<file path="src/rtl/mau_pkg.sv">
// Shared types and helpers for the MAU dispatcher: instruction width, field
// extraction for the {op,a1,a2,b1,b2} packing, and lane-index sizing.
package mau_pkg;

    localparam int MAX_DW = 32;

    function automatic int instr_w(input int dw);
        return 5 * dw;
    endfunction

    // A single-lane build still needs a 1-bit pointer so ports stay legal.
    function automatic int lane_w(input int nlane);
        return (nlane > 1) ? $clog2(nlane) : 1;
    endfunction

    // idx 0 is op (MSBs), 4 is b2 (LSBs).
    function automatic logic [MAX_DW-1:0] instr_field(input logic [5*MAX_DW-1:0] instr,
                                                      input int dw, input int idx);
        logic [5*MAX_DW-1:0] shifted;
        logic [MAX_DW-1:0]   mask;
        shifted = instr >> ((4 - idx) * dw);
        mask    = {MAX_DW{1'b1}} >> (MAX_DW - dw);
        return shifted[MAX_DW-1:0] & mask;
    endfunction

    function automatic logic [MAX_DW-1:0] instr_op(input logic [5*MAX_DW-1:0] instr, input int dw);
        return instr_field(instr, dw, 0);
    endfunction

    function automatic logic [MAX_DW-1:0] instr_a1(input logic [5*MAX_DW-1:0] instr, input int dw);
        return instr_field(instr, dw, 1);
    endfunction

    function automatic logic [MAX_DW-1:0] instr_a2(input logic [5*MAX_DW-1:0] instr, input int dw);
        return instr_field(instr, dw, 2);
    endfunction

    function automatic logic [MAX_DW-1:0] instr_b1(input logic [5*MAX_DW-1:0] instr, input int dw);
        return instr_field(instr, dw, 3);
    endfunction

    function automatic logic [MAX_DW-1:0] instr_b2(input logic [5*MAX_DW-1:0] instr, input int dw);
        return instr_field(instr, dw, 4);
    endfunction

endpackage

</file>
<file path="src/rtl/mau_sync_fifo.sv">
// Instruction queue: DEPTH entries, extra pointer MSB distinguishes full from
// empty. Flush drops all queued entries by catching the read pointer up.
module mau_sync_fifo #(
    parameter int WIDTH = 40,
    parameter int DEPTH = 4
) (
    input  logic                     clk,
    input  logic                     rst_n,
    input  logic                     i_push,
    input  logic                     i_pop,
    input  logic                     i_flush,
    input  logic [WIDTH-1:0]         i_data,
    output logic [WIDTH-1:0]         o_data,
    output logic [$clog2(DEPTH):0]   o_count,
    output logic                     o_full,
    output logic                     o_empty
);

    localparam int AW = $clog2(DEPTH);

    logic [AW:0]      r_wr_ptr;
    logic [AW:0]      r_rd_ptr;
    logic [WIDTH-1:0] r_mem [DEPTH];
    logic             w_wr_en;
    logic             w_rd_en;

    assign o_empty = (r_wr_ptr == r_rd_ptr);
    assign o_full  = (r_wr_ptr[AW] != r_rd_ptr[AW]) && (r_wr_ptr[AW-1:0] == r_rd_ptr[AW-1:0]);
    assign o_count = r_wr_ptr - r_rd_ptr;
    assign o_data  = r_mem[r_rd_ptr[AW-1:0]];

    assign w_wr_en = i_push & ~o_full & ~i_flush;
    assign w_rd_en = i_pop & ~o_empty & ~i_flush;

    // NOTE: state registers use non-blocking assignment so every flop samples
    // pre-edge values regardless of the order the always blocks are evaluated.
    always_ff @(posedge clk) begin
        if (!rst_n) begin
            r_wr_ptr <= '0;
            r_rd_ptr <= '0;
        end else begin
            if (w_wr_en) r_wr_ptr <= r_wr_ptr + 1'b1;
            if (i_flush) r_rd_ptr <= r_wr_ptr;
            else if (w_rd_en) r_rd_ptr <= r_rd_ptr + 1'b1;
        end
    end

    // NOTE: storage is deliberately not reset; the pointers define which
    // entries are meaningful, and leaving the array reset-free lets it map to RAM.
    always_ff @(posedge clk) begin
        if (w_wr_en) r_mem[r_wr_ptr[AW-1:0]] <= i_data;
    end

endmodule

</file>
<file path="src/rtl/mau_dispatch.sv">
// Multi-lane MAU dispatcher: queues RX instructions, issues them round-robin to
// NLANE lanes and retires lane results strictly in issue order toward TX.
module mau_dispatch
    import mau_pkg::*;
#(
    parameter int DW           = 8,
    parameter int DEPTH        = 4,
    parameter int NLANE        = 2,
    parameter int MAX_INFLIGHT = 4,
    parameter int RES_W        = 2*DW+2
) (
    input  logic                              clk,
    input  logic                              rst_n,
    input  logic                              in_valid,
    output logic                              in_ready,
    input  logic [5*DW-1:0]                   in_instr,
    input  logic                              flush,
    output logic [NLANE-1:0]                  lane_cmd_valid,
    input  logic [NLANE-1:0]                  lane_cmd_ready,
    output logic [5*DW-1:0]                   lane_cmd_instr,
    input  logic [NLANE-1:0]                  lane_res_valid,
    output logic [NLANE-1:0]                  lane_res_ready,
    input  logic [NLANE*RES_W-1:0]            lane_res_data,
    input  logic [NLANE-1:0]                  lane_res_carry,
    output logic                              out_valid,
    input  logic                              out_ready,
    output logic [RES_W-1:0]                  out_data,
    output logic                              out_carry,
    output logic [$clog2(DEPTH):0]            q_count,
    output logic [$clog2(MAX_INFLIGHT):0]     inflight,
    output logic                              busy
);

    localparam int INSTR_W = instr_w(DW);
    localparam int LW      = lane_w(NLANE);
    localparam int IW      = $clog2(MAX_INFLIGHT) + 1;
    localparam logic [LW-1:0] LAST_LANE = LW'(NLANE - 1);

    logic [LW-1:0]      r_issue_ptr;
    logic [LW-1:0]      r_retire_ptr;
    logic [IW-1:0]      r_inflight;
    logic               r_out_valid;
    logic [RES_W-1:0]   r_out_data;
    logic               r_out_carry;

    logic               w_q_full;
    logic               w_q_empty;
    logic               w_push;
    logic               w_issue_ok;
    logic               w_dispatch;
    logic               w_retire_ok;
    logic               w_retire;
    logic [INSTR_W-1:0] w_head;

    function automatic logic [LW-1:0] next_lane(input logic [LW-1:0] ptr);
        return (ptr == LAST_LANE) ? '0 : ptr + 1'b1;
    endfunction

    mau_sync_fifo #(
        .WIDTH (INSTR_W),
        .DEPTH (DEPTH)
    ) u_queue (
        .clk     (clk),
        .rst_n   (rst_n),
        .i_push  (w_push),
        .i_pop   (w_dispatch),
        .i_flush (flush),
        .i_data  (in_instr),
        .o_data  (w_head),
        .o_count (q_count),
        .o_full  (w_q_full),
        .o_empty (w_q_empty)
    );

    // in_ready looks only at the current occupancy; no credit for a same-cycle pop.
    assign in_ready    = rst_n & ~w_q_full & ~flush;
    assign w_push      = in_valid & in_ready;
    assign w_issue_ok  = rst_n & ~w_q_empty & (r_inflight < IW'(MAX_INFLIGHT)) & ~flush;
    assign w_dispatch  = w_issue_ok & lane_cmd_ready[r_issue_ptr];
    assign w_retire_ok = rst_n & (r_inflight != '0) & (~r_out_valid | out_ready);
    assign w_retire    = w_retire_ok & lane_res_valid[r_retire_ptr];

    // NOTE: defaults first so every bit of these outputs is assigned on every
    // path; otherwise the one-hot index write would infer latches.
    always_comb begin
        lane_cmd_valid = '0;
        lane_res_ready = '0;
        lane_cmd_valid[r_issue_ptr]  = w_issue_ok;
        lane_res_ready[r_retire_ptr] = w_retire_ok;
    end

    always_ff @(posedge clk) begin
        if (!rst_n) begin
            r_issue_ptr  <= '0;
            r_retire_ptr <= '0;
            r_inflight   <= '0;
            r_out_valid  <= 1'b0;
            r_out_data   <= '0;
            r_out_carry  <= 1'b0;
        end else begin
            if (w_dispatch) r_issue_ptr  <= next_lane(r_issue_ptr);
            if (w_retire)   r_retire_ptr <= next_lane(r_retire_ptr);

            case ({w_dispatch, w_retire})
                2'b10:   r_inflight <= r_inflight + 1'b1;
                2'b01:   r_inflight <= r_inflight - 1'b1;
                default: r_inflight <= r_inflight;
            endcase

            // A capture in the drain cycle replaces the register, one result per cycle.
            if (w_retire) begin
                r_out_valid <= 1'b1;
                r_out_data  <= lane_res_data[r_retire_ptr*RES_W +: RES_W];
                r_out_carry <= lane_res_carry[r_retire_ptr];
            end else if (r_out_valid && out_ready) begin
                r_out_valid <= 1'b0;
                r_out_data  <= '0;
                r_out_carry <= 1'b0;
            end
        end
    end

    assign lane_cmd_instr = w_head;
    assign out_valid      = r_out_valid;
    assign out_data       = r_out_data;
    assign out_carry      = r_out_carry;
    assign inflight       = r_inflight;
    assign busy           = (q_count != '0) | (r_inflight != '0) | r_out_valid;

endmodule
</file>
<file path="config.mk">
export PLATFORM = ihp-sg13g2
export DESIGN_NAME = mau_dispatch
export DESIGN_NICKNAME = d
export VERILOG_FILES = /design/src/rtl/mau_pkg.sv /design/src/rtl/mau_sync_fifo.sv /design/src/rtl/mau_dispatch.sv
export SDC_FILE = /design/constraint.sdc
export NUM_CORES = 1
export LEC_CHECK = 0
export BUFFER_PORTS_ARGS = -buffer_cell sg13g2_buf_2
export CAP_MARGIN = 20
export CORE_MARGIN = 35
export CORE_UTILIZATION = 35
export CTS_CLUSTER_DIAMETER = 200
export DETAILED_ROUTE_END_ITERATION = 16
export GPL_ROUTABILITY_DRIVEN = 0
export MAX_ROUTING_LAYER = Metal4
export PLACE_DENSITY = 0.54
export SYNTH_ARGS = -nofsm -noshare
export SYNTH_HDL_FRONTEND = slang
export SYNTH_SLANG_ARGS = --single-unit
</file>
<file path="constraint.sdc">
create_clock -name clk -period 1.86 [get_ports clk]
set_input_delay 0.558 -clock clk [delete_from_list [all_inputs] [get_ports clk]]
set_output_delay 0.558 -clock clk [all_outputs]
set_load 0.02 [all_outputs]
</file>
==> tab_implementation.tex, run 1 <==
\begin{tabular}{lr}
\hline
Metric & Value \\
\hline
\multicolumn{2}{l}{\textbf{Clocking}} \\
\quad Clock-pin slew on the worst setup and hold paths & around 30 ps \\
\quad Total number of H-tree levels & 5 \\
\quad Library cell used as clock root buffer & buf\_8 \\
\quad Clock buffer count from CTS & 49 \\
\quad CTS max path bufs & 3 \\
\quad Source-to-sink clock delay at the later pin of the worst-skew pair & around 370 ps \\
\quad TritonCTS clock tree & built \\
\quad Number of sinks driven by the clock tree & slightly below 200 \\
\multicolumn{2}{l}{\textbf{Hold path}} \\
\quad Type of the worst min-delay path & reg2reg \\
\multicolumn{2}{l}{\textbf{Layout}} \\
\quad Fraction of layout instances using a drive strength above 1 & 25.2\% \\
\quad Ant. Diodes & 0 \\
\quad Most frequent standard cell in the layout excluding fill and tap cells & tiehi \\
\quad Final Util & 45.8\% \\
\quad Top library cells by usage in the layout, fill and taps aside & tiehi, dfrbpq\_1, mux2\_1, buf\_2, buf\_1 \\
\quad Number of fillers in the final layout & 2630 \\
\quad Post-route cell area & between 20000 and 25000 um\^{}2 \\
\quad Layout Nets & roughly 1100 \\
\quad Syn-to-layout area delta & 28.1\% \\
\multicolumn{2}{l}{\textbf{GRT}} \\
\quad Sum of overflow across all layers after global routing & 0 \\
\quad Via count of the first global-routing pass & approximately 6400 \\
\quad Wire length of the first global-routing pass & around 48 mm \\
\quad Initial antenna violation count & 0 \\
\quad Largest net degree at the start of global routing & 17 \\
\quad Total global-route track usage & just over 7\% \\
\multicolumn{2}{l}{\textbf{Power}} \\
\quad Worst voltage drop across the vdd grid & between 8000 and 9000 uV \\
\quad Cell Pwr Density & about 550 nW/um\^{}2 \\
\quad LEAKAGE & $\sim$1700 nW \\
\multicolumn{2}{l}{\textbf{Timing}} \\
\quad Worst-Margin Slew & around 210 ps \\
\quad Clock tree skew after final layout & $\sim$6.6 ps \\
\quad Number of failing setup endpoints in the final timing report & 0 \\
\quad Max-fanout violation count & 1 \\
\quad Time the final worst path needs with I/O delays and setup & between 1500 and 2000 ps \\
\quad Fmax & around 550 MHz \\
\quad Final Cycle Share & 96.9\% \\
\quad Setup repair after global routing missed its margin & yes \\
\quad Max-slew headroom at the worst pin & 91.6\% \\
\quad Final count of hold timing violations & 0 \\
\quad Number of pins with negative max-slew slack in the final report & 0 \\
\multicolumn{2}{l}{\textbf{Setup path}} \\
\quad Data arrival, critical path & around 1200 ps \\
\quad Biggest cell delay along the critical path & 220 ps \\
\quad WP buf/inv & 1 \\
\quad Max FO, Critical Path & 5 \\
\quad Worst EP required & 1300 ps \\
\quad Slowest-stage cell, CP & dfrbpq\_2 \\
\quad Type of origin of the critical path & register \\
\quad Cell with the most instances on the worst path & nor3\_2 \\
\quad Sequence of cells on the critical path & xor2\_1, nor3\_2, nor3\_2, nor2b\_1, buf\_2 \\
\quad CP delay by family, top & simple AND/OR/NAND/NOR gates \\
\quad Critical Path Sink Type & output pin \\
\quad Setup CP Type & reg2out \\
\multicolumn{2}{l}{\textbf{Detailed routing}} \\
\quad Number of violations reported at the end of detailed-routing iteration 0 & between 150 and 200 \\
\quad Total iterations of the first detailed-routing run & 4 \\
\quad Via/cell ratio & around 5.3 \\
\quad Final routed wirelength across all metal layers & 32.8 mm \\
\quad Metal4 wirelength from detailed routing & $\sim$220 um \\
\quad Metal3 layer wire length in the routed design & 16.6 mm \\
\quad Total number of vias & approximately 5500 \\
\quad Routed length on Metal2 & 16.0 mm \\
\quad Routed WL per cell & between 30 and 40 um \\
\quad Number of remaining DRC errors & 0 \\
\quad Max layer used & Metal4 \\
\quad Count of antenna-violating nets left after detailed routing & 0 \\
\multicolumn{2}{l}{\textbf{Placement}} \\
\quad Placed wire-length estimate & about 26 mm \\
\quad Count of buffers from port buffering & $\sim$160 \\
\quad Cell area after placement & about 19000 um\^{}2 \\
\multicolumn{2}{l}{\textbf{Floorplan}} \\
\quad \# Taps & 0 \\
\quad Die area & approximately 82000 um\^{}2 \\
\quad Die Wd & between 200 and 300 um \\
\quad Number of rows in the core area & 56 \\
\quad Effective utilization at floorplan & 35.8\% \\
\quad CORE AREA & between 40000 and 50000 um\^{}2 \\
\quad Count of pins on the block boundary & approximately 160 \\
\quad Die Span Y & about 290 um \\
\multicolumn{2}{l}{\textbf{Synth}} \\
\quad Fraction of synthesized cell area in xor and xnor cells & 1.07\% \\
\quad Portion of netlist area occupied by mux cells & 29.7\% \\
\quad Synth cell types & 32 \\
\quad Post-Syn Area & roughly 16000 um\^{}2 \\
\quad Flip-flop cell with the highest count after synthesis & dfrbpq\_1 \\
\quad Cell count after synthesis & a little under 600 \\
\quad Combinational family with the most area after synthesis & multiplexers \\
\quad Area fraction in and, or, nand and nor cells after synthesis & roughly 4.7\% \\
\quad Register area share after synthesis & 58.0\% \\
\quad Area fraction in compound gates after synthesis & under 10\% \\
\quad Average footprint of a synthesized cell & between 20 and 30 um\^{}2 \\
\quad Yosys reg bits & just under 200 \\
\quad Count of yosys warnings during synthesis & 1 \\
\multicolumn{2}{l}{\textbf{Job}} \\
\quad Number of maximum-capacitance constraint violations & 0 \\
\multicolumn{2}{l}{\textbf{Run status}} \\
\quad Failing checks & max-fanout violations \\
\quad Outcome & complete, but fails checks \\
\hline
\end{tabular}
## power by group
| part | switching [mW] | internal (mW) |
|---|---|---|
| Combinational | 0.561 | 0.706 |
| Sequential | 0.166 | 6.28 |
| Clock | 1.26 | 2.55 |
| Total | 1.99 | 9.54 |
## flip-flops by register name, summed over array words and instances (netlist names), named ones only
| signal | flops |
|---|---|
| r_issue_ptr | 1 |
| u_queue.r_mem | 160 |
| out_carry | 1 |
| u_queue.r_wr_ptr | 3 |
| u_queue.r_rd_ptr | 3 |
| out_data | 18 |
| inflight | 3 |
| r_retire_ptr | 1 |
| out_valid | 1 |
## worst register-to-register path, delay by kind of cell (launching register included)
family                    cells  stage delay, ps
buffers and inverters        10             670
muxes                         2             340
DFF                           1             220
and+or+nand+nor               2             220
xor gates and xnor gates      1             150
## synthesized netlist by cell type, drive strengths merged, types with 4 or more instances
cell type,number,area [um^2]
buf,46,744
mux2,183,3320
nor2,9,68.9
inv,5,27.2
nand3,22,200
mux4,40,1520
o21ai,5,45.4
dfrbpq,193,9450
a21oi,25,227
nand2,26,192
nand2b,4,36.3
nor3,8,87.1
xnor2,9,131
## cell type report
cell class              instances  area (um^2)  area share [%]
clock buffers                  49         1500            7.20
repair buffers                251         2380            11.4
clock inverters                 1         5.44          0.0260
inverters                       5         27.2           0.130
multi-input cells             352         6110            29.2
tie cells                     193         1400            6.70
flip-flops and latches        193         9470            45.3
## per-layer routing
layer / up-vias / track usage [%]
Metal5: - / -
Metal4: 0 / 0
Metal3: 19 / 9.80
Metal2: 2393 / 11.2
Metal1: 3077 / -
## repair_timing
item / in CTS / in global routing
pin swaps: 3 / 8
hold buffers: 0 / 0
setup buffers: 1 / 19
gates resized for setup: 6 / 17
setup endpoints to repair: 43 / 41
## through the flow
step	hold slack, ps	worst slack (ps)	power (mW)	cells	setup TNS [ps]
final	298	57.7	11.5	1044	0
after global placement	284	49.7	7.75	974	0
after floorplan	299	136	7.28	789	0
after global routing	314	-39.6	11.9	1044	-50.8
after CTS	302	-23.4	11.6	1025	-67.1
after detailed placement	294	26.8	7.76	974	0
## cells by family (layout without fill, tap and decap cells)
family / count (synthesis) / in the layout
multiplexers: 223 / 223
flip-flops: 193 / 193
AND/OR/NAND/NOR: 85 / 85
buffers and inverters: 51 / 306
AO/OA/AOI/OAI: 32 / 32
XOR/XNOR: 12 / 12
other: 1 / 193
## worst paths after layout
check                                         start  cells past startpoint                 to  slack [ps]
worst max-delay path            u_queue.r_rd_ptr[0]                      5  lane_cmd_valid[0]          60
worst min register to register          out_data[0]                      2        out_data[0]         300
worst min-delay path                    out_data[0]                      2        out_data[0]         300
worst max register to register  u_queue.r_rd_ptr[0]                     15        inflight[1]         130
Note: power is estimated with default switching activity, not from simulation.
==> run 2: changes to the inputs <==
- clock period: 1.86 -> 2.15 ns (I/O delays scaled with it)
==> tab_implementation.tex, run 2 (synthesis results as in run 1) <==
\begin{tabular}{lr}
\hline
Metric & Value \\
\hline
\multicolumn{2}{l}{\textbf{Clocking}} \\
\quad Total number of H-tree levels & 5 (unchanged) \\
\quad TritonCTS clock tree & built (unchanged) \\
\quad Number of sinks driven by the clock tree & 193 (unchanged) \\
\quad Source-to-sink clock delay at the later pin of the worst-skew pair & 370 ps (about the same) \\
\quad Clock buffer count from CTS & 49 (unchanged) \\
\quad Clock-pin slew on the worst setup and hold paths & 30 ps (about the same) \\
\quad CTS max path bufs & 3 (unchanged) \\
\quad Library cell used as clock root buffer & buf\_8 (unchanged) \\
\multicolumn{2}{l}{\textbf{Job}} \\
\quad Number of maximum-capacitance constraint violations & 0 (unchanged) \\
\multicolumn{2}{l}{\textbf{Power}} \\
\quad Worst voltage drop across the vdd grid & 6920 uV (was 8120 uV) \\
\quad Pwr Total & 9.94 mW (was 11.5 mW) \\
\quad LEAKAGE & 1700 nW (was 1680 nW) \\
\quad Cell Pwr Density & 484 nW/um\^{}2 (was 552 nW/um\^{}2) \\
\multicolumn{2}{l}{\textbf{GRT}} \\
\quad Total global-route track usage & 7.25\% (was 7.23\%) \\
\quad Wire length of the first global-routing pass & 47.8 mm (was 47.6 mm) \\
\quad Initial antenna violation count & 0 (unchanged) \\
\quad Largest net degree at the start of global routing & 17 (unchanged) \\
\quad Sum of overflow across all layers after global routing & 0 (unchanged) \\
\quad Via count of the first global-routing pass & 6444 (was 6411) \\
\multicolumn{2}{l}{\textbf{Detailed routing}} \\
\quad Total iterations of the first detailed-routing run & 4 (unchanged) \\
\quad Count of antenna-violating nets left after detailed routing & 0 (unchanged) \\
\quad Number of remaining DRC errors & 0 (unchanged) \\
\quad Via/cell ratio & 5.34 (was 5.26) \\
\quad Total number of vias & 5443 (was 5489) \\
\quad Number of violations reported at the end of detailed-routing iteration 0 & 127 (was 157) \\
\quad Final routed wirelength across all metal layers & 32.2 mm (was 32.8 mm) \\
\quad Routed WL per cell & 31.6 um (was 31.4 um) \\
\multicolumn{2}{l}{\textbf{Setup path}} \\
\quad Type of origin of the critical path & register (unchanged) \\
\quad Data arrival, critical path & 1350 ps (was 1240 ps) \\
\quad Setup CP Type & reg2out (unchanged) \\
\quad Critical Path Sink Type & output pin (unchanged) \\
\quad Max FO, Critical Path & 7 (was 5) \\
\quad Worst EP required & 1500 ps (was 1300 ps) \\
\multicolumn{2}{l}{\textbf{Timing}} \\
\quad Time the final worst path needs with I/O delays and setup & about 2000 ps \\
\quad Number of failing setup endpoints in the final timing report & 0 (unchanged) \\
\quad Sum Neg Setup Slack & 0 ps (unchanged) \\
\quad Final Cycle Share & 92.8\% \\
\quad Number of pins with negative max-slew slack in the final report & 0 (unchanged) \\
\quad Max-fanout violation count & 1 (unchanged) \\
\quad Minimum setup slack in the final design & 155 ps (was 57.7 ps) \\
\quad Clock tree skew after final layout & 6.57 ps (was 6.64 ps) \\
\quad Min Hold Slack & 297 ps (was 298 ps) \\
\quad Max-slew headroom at the worst pin & 88.7\% (was 91.6\%) \\
\quad Worst-Margin Slew & 285 ps (was 210 ps) \\
\quad Fmax & approximately 500 MHz \\
\quad Setup repair after global routing missed its margin & no (was yes) \\
\quad Final count of hold timing violations & 0 (unchanged) \\
\multicolumn{2}{l}{\textbf{Layout}} \\
\quad Top library cells by usage in the layout, fill and taps aside & dfrbpq\_1, tiehi, mux2\_1, buf\_2 (was tiehi, dfrbpq\_1, mux2\_1, buf\_2, buf\_1) \\
\quad Layout Nets & 1108 (was 1132) \\
\quad Syn-to-layout area delta & 25.9\% (was 28.1\%) \\
\quad Largest register FFs & 160 (unchanged) \\
\quad Fraction of layout instances using a drive strength above 1 & 23.7\% (was 25.2\%) \\
\quad Post-route cell area & 20500 um\^{}2 (was 20900 um\^{}2) \\
\quad Ant. Diodes & 0 (unchanged) \\
\multicolumn{2}{l}{\textbf{Placement}} \\
\quad Placed wire-length estimate & 25.4 mm (was 25.6 mm) \\
\quad Count of buffers from port buffering & 158 (unchanged) \\
\quad Cell area after placement & 19000 um\^{}2 (was 19100 um\^{}2) \\
\quad Worst setup slack after placement & 156 ps (was 26.8 ps) \\
\multicolumn{2}{l}{\textbf{Run status}} \\
\quad Outcome & complete, but fails checks (unchanged) \\
\quad Failing checks & max-fanout violations (unchanged) \\
\multicolumn{2}{l}{\textbf{Floorplan}} \\
\quad CORE AREA & 45600 um\^{}2 (unchanged) \\
\quad Die Wd & 286 um (unchanged) \\
\quad Number of rows in the core area & 56 (unchanged) \\
\quad Die area & 81700 um\^{}2 (unchanged) \\
\quad Die Span Y & 286 um (unchanged) \\
\quad \# Taps & 0 (unchanged) \\
\quad Count of pins on the block boundary & 159 (unchanged) \\
\quad Effective utilization at floorplan & 35.8\% (unchanged) \\
\multicolumn{2}{l}{\textbf{Hold path}} \\
\quad Type of the worst min-delay path & reg2reg (unchanged) \\
\hline
\end{tabular}
[run 2: report_power, final]
group	internal [mW]	switching, mW	total (mW)
sequential	5.43	0.145	5.58
clock	2.21	1.09	3.30
combinational	0.586	0.474	1.06
total	8.22	1.71	9.94
[run 2: timing repair]
item	in CTS	in global routing
endpoints found under the hold margin	0	0
cloned	0	0
hold buffers	0	0
resized for setup	2	0
pin swaps	0	2
setup buffers	0	3
endpoints found under the setup margin	2	3
[run 2: routing by layer]
metal	track usage [%]	routed length, um	share of wire, %
Metal2	11.4	15700	49
Metal3	9.75	16400	51
Metal4	0	92	0.29
Metal5	-	0	0
[run 2: final timing paths]
check	startpoint	endpoint	slack (ps)	cells after the start
setup reg to reg	u_queue.r_rd_ptr[0]	u_queue.r_mem[2][19]	590	8
hold / removal	out_data[5]	out_data[5]	300	2
hold reg to reg	out_data[5]	out_data[5]	300	2
setup / recovery	register	lane_cmd_instr[19]	150	4
[run 2: layout make-up]
cell class                 instances  area, um^2
clock buffer                      49        1500
clock inverter                     1        5.44
fill                            2614       25100
inverter                           5        27.2
multi-input combinational        352        6090
sequential                       193        9450
tie                              193        1400
timing repair buffer             227        2060
[run 2: per-stage QoR]
stage,std cells,utilization [%]
2_1_floorplan,789,-
3_3_place_gp,967,41.6
3_5_place_dp,967,41.6
4_1_cts,1017,45.0
5_1_grt,1020,45.0
6_report,1020,45.0
[run 2: worst max-delay path, cell delays in order (launching register included)]
cell,delay (ps)
dfrbpq_1,190
buf_4,150
buf_2,220
mux4_1,310
buf_2,120
==> run 3: changes to the inputs <==
- ABC_AREA: unset -> 1
==> tab_implementation.tex, run 3 <==
\begin{tabular}{lr}
\hline
Metric & Value \\
\hline
\multicolumn{2}{l}{\textbf{Clocking}} \\
\quad Total number of H-tree levels & 5 (unchanged) \\
\quad Library cell used as clock root buffer & buf\_8 (unchanged) \\
\quad Number of sinks driven by the clock tree & 193 (unchanged) \\
\quad Clock-pin slew on the worst setup and hold paths & 30 ps (about the same) \\
\quad Clock buffer count from CTS & 49 (unchanged) \\
\quad TritonCTS clock tree & built (unchanged) \\
\quad CTS max path bufs & 3 (unchanged) \\
\quad Number of hold buffers added after cts & 0 (unchanged) \\
\quad Post-CTS Setup Bufs & 0 (unchanged) \\
\quad Source-to-sink clock delay at the later pin of the worst-skew pair & 370 ps (about the same) \\
\multicolumn{2}{l}{\textbf{Power}} \\
\quad Cell Pwr Density & 472 nW/um\^{}2 (was 484 nW/um\^{}2) \\
\quad Pwr Total & 9.93 mW (was 9.94 mW) \\
\quad LEAKAGE & 1720 nW (was 1700 nW) \\
\quad Worst voltage drop across the vdd grid & 6350 uV (was 6920 uV) \\
\multicolumn{2}{l}{\textbf{Floorplan}} \\
\quad \# Taps & 0 (unchanged) \\
\quad Die Span Y & 289 um (was 286 um) \\
\quad Count of pins on the block boundary & 159 (unchanged) \\
\quad Die Wd & 289 um (was 286 um) \\
\quad Effective utilization at floorplan & 35.6\% (was 35.8\%) \\
\quad Die area & 83300 um\^{}2 (was 81700 um\^{}2) \\
\quad Number of rows in the core area & 57 (was 56) \\
\quad CORE AREA & 47100 um\^{}2 (was 45600 um\^{}2) \\
\multicolumn{2}{l}{\textbf{GRT}} \\
\quad Initial antenna violation count & 0 (unchanged) \\
\quad Wire length of the first global-routing pass & 54.6 mm (was 47.8 mm) \\
\quad Largest net degree at the start of global routing & 17 (unchanged) \\
\quad Sum of overflow across all layers after global routing & 0 (unchanged) \\
\quad Total global-route track usage & 7.70\% (was 7.25\%) \\
\quad Via count of the first global-routing pass & 8202 (was 6444) \\
\multicolumn{2}{l}{\textbf{Synth}} \\
\quad Average footprint of a synthesized cell & 16.2 um\^{}2 (was 27.3 um\^{}2) \\
\quad Largest area contributor in the synthesized netlist & dfrbpq\_1 (unchanged) \\
\quad Leading cell types by count after synthesis & nand2\_1, dfrbpq\_1, o21ai\_1 (was dfrbpq\_1, mux2\_1, mux4\_1) \\
\quad Post-Syn Area & 16700 um\^{}2 (was 16300 um\^{}2) \\
\quad Synth cell types & 23 (was 32) \\
\quad Flip-flop cell with the highest count after synthesis & dfrbpq\_1 (unchanged) \\
\quad Register area share after synthesis & 56.5\% (was 58.0\%) \\
\quad Cell count after synthesis & 1030 (was 597) \\
\quad Leading cell types by total area after synthesis & dfrbpq\_1, nand2\_1, o21ai\_1 (was dfrbpq\_1, mux2\_1, mux4\_1) \\
\quad Yosys reg bits & 193 (unchanged) \\
\quad Count of yosys warnings during synthesis & 1 (unchanged) \\
\quad Top-count cell post-synth & nand2\_1 (was dfrbpq\_1) \\
\quad Synth top area share & 56.5\% (was 58.0\%) \\
\multicolumn{2}{l}{\textbf{Setup path}} \\
\quad Critical Path Sink Type & output pin (unchanged) \\
\quad Setup CP Type & reg2out (unchanged) \\
\quad CP delay by family, top & buffers and inverters (unchanged) \\
\quad Type of origin of the critical path & register (unchanged) \\
\quad WP buf/inv & 4 (was 3) \\
\quad Worst EP required & 1500 ps (about the same) \\
\quad Register-to-Register Path Depth & 9 (was 8) \\
\quad Cell with the most instances on the worst path & buf\_2 (unchanged) \\
\quad Biggest cell delay along the critical path & 240 ps (was 310 ps) \\
\quad Sequence of cells on the critical path & inv\_2, buf\_2, buf\_1, a21oi\_1, a22oi\_1, buf\_2 (was buf\_4, buf\_2, mux4\_1, buf\_2) \\
\quad Slowest-stage cell, CP & dfrbpq\_2 (was mux4\_1) \\
\quad Stages on the worst setup path & 6 (was 4) \\
\quad Data arrival, critical path & 1350 ps (about the same) \\
\quad Max FO, Critical Path & 8 (was 7) \\
\multicolumn{2}{l}{\textbf{Timing}} \\
\quad Sum Neg Setup Slack & 0 ps (unchanged) \\
\quad Fmax & 501 MHz (about the same) \\
\quad Final Cycle Share & 92.9\% (was 92.8\%) \\
\quad Number of failing setup endpoints in the final timing report & 0 (unchanged) \\
\quad Number of pins with negative max-slew slack in the final report & 0 (unchanged) \\
\quad Setup repair after global routing missed its margin & no (unchanged) \\
\quad Time the final worst path needs with I/O delays and setup & 2000 ps (about the same) \\
\quad Final count of hold timing violations & 0 (unchanged) \\
\quad Clock tree skew after final layout & 5.99 ps (was 6.57 ps) \\
\quad Max-fanout violation count & 1 (unchanged) \\
\quad Worst-Margin Slew & 260 ps (was 285 ps) \\
\quad Max-slew headroom at the worst pin & 89.6\% (was 88.7\%) \\
\multicolumn{2}{l}{\textbf{Hold path}} \\
\quad Type of the worst min-delay path & reg2reg (unchanged) \\
\quad Hold-critical path depth & 2 (unchanged) \\
\multicolumn{2}{l}{\textbf{Detailed routing}} \\
\quad Total iterations of the first detailed-routing run & 4 (unchanged) \\
\quad Routed WL per cell & 24.6 um (was 31.6 um) \\
\quad Metal4 wirelength from detailed routing & 155 um (was 92 um) \\
\quad Metal3 layer wire length in the routed design & 17.5 mm (was 16.4 mm) \\
\quad Routed length on Metal2 & 18.4 mm (was 15.7 mm) \\
\quad Count of antenna-violating nets left after detailed routing & 0 (unchanged) \\
\quad Number of violations reported at the end of detailed-routing iteration 0 & 220 (was 127) \\
\quad Total number of vias & 7659 (was 5443) \\
\quad Number of remaining DRC errors & 0 (unchanged) \\
\quad Via/cell ratio & 5.23 (was 5.34) \\
\quad Final routed wirelength across all metal layers & 36.0 mm (was 32.2 mm) \\
\multicolumn{2}{l}{\textbf{Layout}} \\
\quad Top library cells by usage in the layout, fill and taps aside & nand2\_1, tiehi, dfrbpq\_1, buf\_2, o21ai\_1 (was dfrbpq\_1, tiehi, mux2\_1, buf\_2) \\
\quad Most frequent standard cell in the layout excluding fill and tap cells & nand2\_1 \\
\quad Fraction of layout instances using a drive strength above 1 & 17.6\% (was 23.7\%) \\
\quad Layout Nets & 1552 (was 1108) \\
\quad Syn-to-layout area delta & 25.8\% (was 25.9\%) \\
\quad Final Util & 44.7\% (was 45.0\%) \\
\quad Ant. Diodes & 0 (unchanged) \\
\quad Largest register FFs & 160 (unchanged) \\
\multicolumn{2}{l}{\textbf{Placement}} \\
\quad Placed wire-length estimate & 28.6 mm (was 25.4 mm) \\
\quad Count of buffers from port buffering & 158 (unchanged) \\
\multicolumn{2}{l}{\textbf{Job}} \\
\quad Number of maximum-capacitance constraint violations & 0 (unchanged) \\
\multicolumn{2}{l}{\textbf{Run status}} \\
\quad Failing checks & max-fanout violations (unchanged) \\
\quad Outcome & complete, but fails checks (unchanged) \\
\hline
\end{tabular}
==> run 3: what timing repair did <==
item,CTS,global route
pin swaps,0,1
gates resized for setup,10,7
hold endpoints to repair,0,0
endpoints found under the setup margin,31,27
==> run 3: report_power, final <==
part           internal [mW]  switching, mW
Sequential              5.39          0.144
Clock                   2.21           1.09
Combinational          0.436          0.660
==> run 3: area by class of cell <==
class | instances | area [um^2]
Clock buffer | 49 | 1500
Clock inverter | 1 | 5.44
Fill cell | 2910 | 26000
Inverter | 56 | 312
Multi-Input combinational cell | 702 | 5990
Sequential cell | 193 | 9460
Tie cell | 193 | 1400
Timing Repair Buffer | 270 | 2380
==> run 3: stage by stage <==
stage	std cells	area (um^2)	setup slack [ps]	hold slack, ps
floorplan	1222	18100	342	267
global placement	1414	19500	185	277
detailed placement	1414	19500	176	281
CTS	1464	21000	0.0866	289
global route	1464	21000	4.42	297
finish	1464	21000	153	285
==> run 3: path summary, 6_finish.rpt <==
kind | from | end | slack (ps)
worst min-delay path | u_queue.r_mem[1][24] | u_queue.r_mem[1][24] | 290
worst max register to register | u_queue.r_wr_ptr[2] | u_queue.r_mem[2][7] | 610
worst max-delay path | register | lane_cmd_instr[0] | 150
worst min register to register | u_queue.r_mem[1][24] | u_queue.r_mem[1][24] | 290
==> run 3: layer usage <==
layer	part of all wire, %	GRT usage, %
Metal2	51	12.6
Metal3	49	9.94
Metal4	0.43	0
Metal5	0	-
==> run 3: worst register-to-register path, delay by kind of cell, from the launching register on <==
| family | cells | stage delay (ps) |
|---|---|---|
| and+or+nand+nor | 5 | 530 |
| AOI/OAI and AO/OA | 1 | 110 |
| DFF | 1 | 230 |
| xor gates and xnor gates | 1 | 200 |
| buffers and inverters | 2 | 330 |
==> run 3: cell families (layout without fill, tap and decap cells) <==
| family | Yosys count | count (layout) | synth area share, % |
|---|---|---|---|
| compound gates | 335 | 335 | 18.6 |
| flops | 193 | 193 | 56.5 |
| other cells | 1 | 193 | 0.0434 |
| xor+xnor | 5 | 5 | 0.434 |
| simple gates | 362 | 362 | 16.7 |
| buf+inv | 134 | 376 | 7.64 |
